File: src/rtl/demux_4_stream.sv
// Registered 1-to-4 stream demultiplexer with a small FIFO per destination.
// Optional per-destination accept counters are enabled with DEMUX_4_STATS_EN.
module demux_4_stream #(
  parameter int WIDTH      = 32,
  parameter int DEPTH_LOG2 = 1
) (
  input  logic             clk,
  input  logic             reset_n,
  input  logic [WIDTH-1:0] in_data,
  input  logic [1:0]       in_select,
  input  logic             in_valid,
  output logic             in_ready,
  output logic [WIDTH-1:0] out0_data,
  output logic [WIDTH-1:0] out1_data,
  output logic [WIDTH-1:0] out2_data,
  output logic [WIDTH-1:0] out3_data,
  output logic             out0_valid,
  output logic             out1_valid,
  output logic             out2_valid,
  output logic             out3_valid,
  input  logic             out0_ready,
  input  logic             out1_ready,
  input  logic             out2_ready,
  input  logic             out3_ready,
  output logic             busy
`ifdef DEMUX_4_STATS_EN
  ,
  input  logic             cnt_clear,
  output logic [15:0]      cnt0,
  output logic [15:0]      cnt1,
  output logic [15:0]      cnt2,
  output logic [15:0]      cnt3
`endif
);

  localparam int DEPTH = 1 << DEPTH_LOG2;
  localparam logic [DEPTH_LOG2:0] FULL_CNT = (DEPTH_LOG2 + 1)'(DEPTH);

  logic [3:0]       valid;
  logic [3:0]       ready;
  logic [3:0]       full;
  logic [3:0]       push;
  logic [3:0]       pop;
  logic [WIDTH-1:0] head [4];

  assign ready = {out3_ready, out2_ready, out1_ready, out0_ready};

  // A full FIFO still accepts when its head is leaving in the same cycle.
  assign in_ready = !full[in_select] || pop[in_select];

  for (genvar g = 0; g < 4; g++) begin : gen_fifo
    logic [WIDTH-1:0]      mem [DEPTH];
    logic [DEPTH_LOG2-1:0] wr_ptr;
    logic [DEPTH_LOG2-1:0] rd_ptr;
    logic [DEPTH_LOG2:0]   count;

    assign valid[g] = (count != '0);
    assign full[g]  = (count == FULL_CNT);
    assign pop[g]   = valid[g] && ready[g];
    assign push[g]  = in_valid && in_ready && (in_select == 2'(g));
    assign head[g]  = mem[rd_ptr];

    always_ff @(posedge clk or negedge reset_n) begin
      if (!reset_n) begin
        wr_ptr <= '0;
        rd_ptr <= '0;
        count  <= '0;
        for (int i = 0; i < DEPTH; i++) mem[i] <= '0;
      end else begin
        if (push[g]) begin
          mem[wr_ptr] <= in_data;
          wr_ptr      <= wr_ptr + 1'b1;
        end
        if (pop[g]) rd_ptr <= rd_ptr + 1'b1;
        case ({push[g], pop[g]})
          2'b10:   count <= count + 1'b1;
          2'b01:   count <= count - 1'b1;
          default: count <= count;
        endcase
      end
    end
  end

  assign out0_data  = head[0];
  assign out1_data  = head[1];
  assign out2_data  = head[2];
  assign out3_data  = head[3];
  assign out0_valid = valid[0];
  assign out1_valid = valid[1];
  assign out2_valid = valid[2];
  assign out3_valid = valid[3];
  assign busy       = |valid;

`ifdef DEMUX_4_STATS_EN
  logic [15:0] cnt [4];

  always_ff @(posedge clk or negedge reset_n) begin
    if (!reset_n) begin
      for (int n = 0; n < 4; n++) cnt[n] <= '0;
    end else if (cnt_clear) begin
      for (int n = 0; n < 4; n++) cnt[n] <= '0;
    end else begin
      for (int n = 0; n < 4; n++)
        if (push[n] && cnt[n] != 16'hFFFF) cnt[n] <= cnt[n] + 16'd1;
    end
  end

  assign cnt0 = cnt[0];
  assign cnt1 = cnt[1];
  assign cnt2 = cnt[2];
  assign cnt3 = cnt[3];
`endif

endmodule

File: config.mk
export PLATFORM = ihp-sg13g2
export DESIGN_NAME = demux_4_stream
export DESIGN_NICKNAME = d
export VERILOG_FILES = /design/src/rtl/demux_4_stream.sv
export SDC_FILE = /design/constraint.sdc
export NUM_CORES = 1
export LEC_CHECK = 0
export BUFFER_PORTS_ARGS = -buffer_cell sg13g2_buf_2
export CORE_MARGIN = 20
export CORE_UTILIZATION = 50
export DETAILED_ROUTE_END_ITERATION = 6
export PLACE_DENSITY = 0.73
export SYNTH_ARGS = -nofsm -noshare
export SYNTH_HDL_FRONTEND = slang
export SYNTH_SLANG_ARGS = --single-unit
File: constraint.sdc
create_clock -name clk -period 3.2 [get_ports clk]
set_input_delay 0.16 -clock clk [delete_from_list [all_inputs] [get_ports clk]]
set_output_delay 0.16 -clock clk [all_outputs]
set_load 0.005 [all_outputs]
### Yosys cells after proc, flatten, opt, wreduce, memory -nomap -nowiden

Cells that the tools add are included.

* output and inout bits: 134
* register bits: 272

* muxes and demuxes: 32
* bitwise operators: 8
* reduce and logical (&&, ||, !) cells: 25
* add/sub/neg operators: 16
* equal/unequal tests: 15
* $lt $le $gt $ge: 13

Operator list (number)
* 2-to-1 mux 32 bit: 16
* bitwise mux 64 bit: 4
* demux 32 bit (select 1 bit): 4
* == test 2 bit, second input constant: 10
* >= comparator 2 bit, second input constant: 8
* inverter 1 -> 2 bit: 8
* case mux 2 bit (2 select lines): 4
* nonzero test 2 bit: 8
* logical AND 1 bit: 13
* == test 2 x 1 -> 1 bit, second input constant: 5
* adder 1 bit, second input constant: 8
* adder 2 x 1 -> 2 bit, second input constant: 4
* less-than comparator 2 x 1 -> 1 bit, second input constant: 4
* subtractor 2 x 1 -> 2 bit, second input constant: 4
* binary-select mux 1 bit (select 2 bit): 2
* OR reduction 4 bit: 1
* less-than comparator 2 x 3 -> 1 bit, second input constant: 1
* zero test 2 bit: 1
* 2-to-1 mux 1 bit: 2
* zero test 1 bit: 1
* logical OR 1 bit: 1

### Depth between registers and ports, before layout

* word-level depth: 9
* gate-level depth with buffers: 7
* gate-level depth less buffers: 4

### Worst setup path before layout

Ideal clock, no wire load.

* path kind: input to register
* start point: input port in_valid
* end point: register gen_fifo[3].mem[33] (netlist name)
* stages on the path: 6
* slack: 2153 ps
* required time: 3078 ps
* arrival time: 925 ps
* library setup time: 122 ps
* cells stage by stage: and3_1 buf_8 o21ai_1 nor2_2 buf_8 mux2_1

* word-level cells in the longest chain between the ends: 2

Ends and longest elaborated chain
* from (decl): RTL line 11 `input logic in_valid,`
* logical AND 1 bit (2 in series): RTL line 60 `assign push[g] = in_valid && in_ready && (in_select == 2'(g));`
* to (signal, indexed assignment): RTL line 71 `mem[wr_ptr] <= in_data;`
* to (decl): RTL line 52 `logic [WIDTH-1:0] mem [DEPTH];`

No other way between the ends.
A chain may end at the register's enable or synchronous reset.

### Final worst setup path

* start point: register gen_fifo[1].rd_ptr
* end point: output port out1_data[15]

* word-level cells in the longest chain between the ends: 4

Ends and longest elaborated chain
* from (decl): RTL line 54 `logic [DEPTH_LOG2-1:0] rd_ptr;`
* from (signal assigned): RTL line 74 `if (pop[g]) rd_ptr <= rd_ptr + 1'b1;`
* inverter 1 -> 2 bit (implied by the code): RTL line 61 `assign head[g] = mem[rd_ptr];`
* 2-to-1 mux 32 bit (implied by the code) (3 in series): RTL line 61
* to (decl): RTL line 14 `output logic [WIDTH-1:0] out1_data,`

No other way between the ends. The select of a mux whose other input is x is not followed.

==> flow_summary_export.csv <==
group,metric,value,unit
status,status,"finished, final reports clean",
hold_path,holdPathEnd,"gen_fifo[0].rd_ptr$_DFFE_PN0P_",
drt,wirelength,39.9,mm
setup_path,max_stage_delay,0.34,ns
drt,ant_nets,0,
floorplan,die_w,250,µm
drt,drcViolationCount,0,
drt,drtIter0Drc,256,
sta,tightestPinTransition,0.559,ns
sta,timing.final.crit_share,53.0,%
setup_path,endpoint_kind,"output pin",
clock_network,clock_latency,0.30,ns
synth,synth_top_cells_by_area,"dfrbpq_1 60%, mux2_1 31%, buf_1 1.7%",
setup_path,arrival,1.53,ns
setup_path,critPathKind,"reg -> out",
hold_path,holdCritPathClass,"in -> reg",
setup_path,r2r_cells,6,
sta,rsz0062_at_grt,"no",
setup_path,crit_fanout,8,
synth,ys_seq_elements,272,
hold_path,hold_start,"out0_ready",
power_and_ir_drop,total_power,13.8,mW
clock_network,clockBufferDepth,3,
global_route,antenna_found_initial,0,
floorplan,fp.dieH,250,µm
synth,ys.flop_type,"dfrbpq_1",
setup_path,cp_common_cell,"buf_1",
placed_design,port-buffer-count,174,
floorplan,initial_core_util,51.6,%
drt,highest_layer,"Metal5",
sta,min_period,1.69,ns
sta,hold_viol_final,0,
clock_network,cts_tree,"built",
sta,drv_fanout,0,
global_route,grt_max_degree,9,
synth,syn_area_per_cell,26.7,µm²
power_and_ir_drop,ir_worst_vdd,7.19,mV
synth,synthTopCellsByCount,"384 x mux2_1, 272 x dfrbpq_1, 52 x buf_1, 16 x buf_8, 14 x nand2_1",
floorplan,fp.dieArea,62700,µm²
synth,synth.net_count,870,
floorplan,core_area,42900,µm²
floorplan,n_tap_cell,0,
job,maxCapViolCount,0,
setup_path,path_cells,"buf_1, buf_1, mux2_1, buf_2",
hold_path,holdPathStages,3,
sta,finClkSkew,0.00480,ns
placed_design,post-place-ws,1.45,ns
synth,synth.top_cell.area_share,60.2,%
synth,yosys.area.top_type,"dfrbpq_1",
sta,tns,0,ns
clock_network,clk_pin_slew,0.02,ns
clock_network,holdBufCountCts,0,
layout,antennaDiodeCount,0,
setup_path,rrSetupSlack,1.61,ns
global_route,globalRouteOverflowTotal,0,
setup_path,critPathBufInv,3,
drt,wl_per_cell,37.3,µm
sta,setup_viol,0,
synth,yosysMostFrequentCell,"mux2_1",
drt,first_pass_iters,4,
layout,area_delta_synth_final,15.3,%
synth,ys_seq_area_share,60.2,%
synth,synthDistinctLibCells,32,
global_route,track_usage,8.41,%
layout,final_nets,1105,
global_route,grt_pass1_wl,60.4,mm
sta,relSlewSlack,77.7,%
setup_path,slowest_stage,"dfrbpq_1",
drt,vias,6967,
clock_network,clkSinkCount,272,
setup_path,worstSetupStartpointType,"flop",
power_and_ir_drop,leakagePower,1300,nW
sta,setup_ws,1.51,ns
drt,via_per_inst,6.52,
placed_design,routabilityCongestion,0.524,
setup_path,rr_startpoint,"gen_fifo[0].count[1]$_DFFE_PN0P_",
drt,wl_metal2,20.5,mm
setup_path,worstPathRequired,3.04,ns
clock_network,cts_resized,0,
synth,syn_inst,829,
floorplan,fp-row-count,54,
power_and_ir_drop,power_density,539,nW/µm²
floorplan,io_pins,175,
global_route,grt_pass1_vias,7980,
setup_path,r2r-end,"gen_fifo[0].mem[51]$_DFFE_PN0P_",
clock_network,cts_made_buffers,43,
setup_path,critPathTopFamily,"buffers and inverters",
sta,timing.fmax,590,MHz
layout,layout-drive-gt1-share,21.8,%
drt,wl_metal3,19.0,mm
clock_network,root_buffer,"buf_8",
sta,slew_violations,0,
placed_design,dpl.hpwl,30.5,mm
drt,metal4WireLength,328,µm
clock_network,cts-htree-levels,3,
clock_network,cts_setup_buffers,0,
synth,syn_area,22100,µm²
synth,ys_warn_count,1,
==> power by group <==
group | switching (mW) | internal [mW]
registers | 0.574 | 6.76
logic | 1.26 | 2.16
clock network | 0.988 | 2.01
==> state kept, by name, summed over array words and instances (netlist names) <==
register and count:
gen_fifo.mem 256, gen_fifo.count 8, gen_fifo.wr_ptr 4, gen_fifo.rd_ptr 4
==> cells in the final DEF (no fill, tap or decap), drive strengths merged <==
cell type  instances
dfrbpq           272
nor2b              6
o21ai              8
nand2             15
xnor2              9
mux4               1
a221oi             1
nand3              5
a21o               1
a21oi              6
xor2               1
and3               2
nand2b             6
nand3b             2
or2                3
inv                7
buf              325
nor3               5
nor2               5
and2               1
mux2             385
a22oi              1
or4                1
==> per-layer routing <==
layer	track usage, %	vias to the layer above
Metal4	0	3
Metal2	19.8	3311
Metal5	0	-
Metal1	-	3599
Metal3	14.3	54
==> kinds of logic (layout without fill, tap and decap cells) <==
family	Yosys count	in the layout	share of synthesized area [%]
buffers and inverters	93	332	4.56
xor gates and xnor gates	10	10	0.656
AOI/OAI and AO/OA	17	17	0.770
and+or+nand+nor	51	51	2.11
DFF	272	272	60.2
muxes	386	386	31.7
==> how the worst max path moves through the flow <==
stage	from	end	slack, ns	cells after the start
after global placement	in_select[0]	gen_fifo[2].mem[41]$_DFFE_PN0P_	1.47	7
after CTS	gen_fifo[1].rd_ptr$_DFFE_PN0P_	out1_data[15]	1.43	4
after floorplan	in_valid	gen_fifo[3].mem[33]$_DFFE_PN0P_	2.15	6
after global routing	gen_fifo[1].rd_ptr$_DFFE_PN0P_	out1_data[15]	1.34	4
after detailed placement	in_select[0]	gen_fifo[2].mem[34]$_DFFE_PN0P_	1.45	7
final	gen_fifo[1].rd_ptr$_DFFE_PN0P_	out1_data[15]	1.51	4
==> layout make-up <==
| type | instances | area, µm² |
|---|---|---|
| Sequential cell | 272 | 13300 |
| Timing Repair Buffer | 276 | 2330 |
| Inverter | 7 | 38.1 |
| Clock buffer | 49 | 2030 |
| Fill cell | 2029 | 17400 |
| Multi-Input combinational cell | 464 | 7810 |
==> worst min-delay path, stage by stage <==
cell	delay, ns
buf_2	0.07
nand2_1	0.05
xnor2_1	0.05
==> metrics by stage <==
stage               cell area, µm²  instances  utilization, %  hold slack (ns)
global route                 25500       1068            59.5           0.0585
floorplan                    22100        829               -            0.257
global placement             23500       1019            54.8            0.287
detailed placement           23500       1019            54.8            0.288
finish                       25500       1068            59.5           0.0779
CTS                          25500       1068            59.5           0.0508
(Power assumes the default switching activity.)
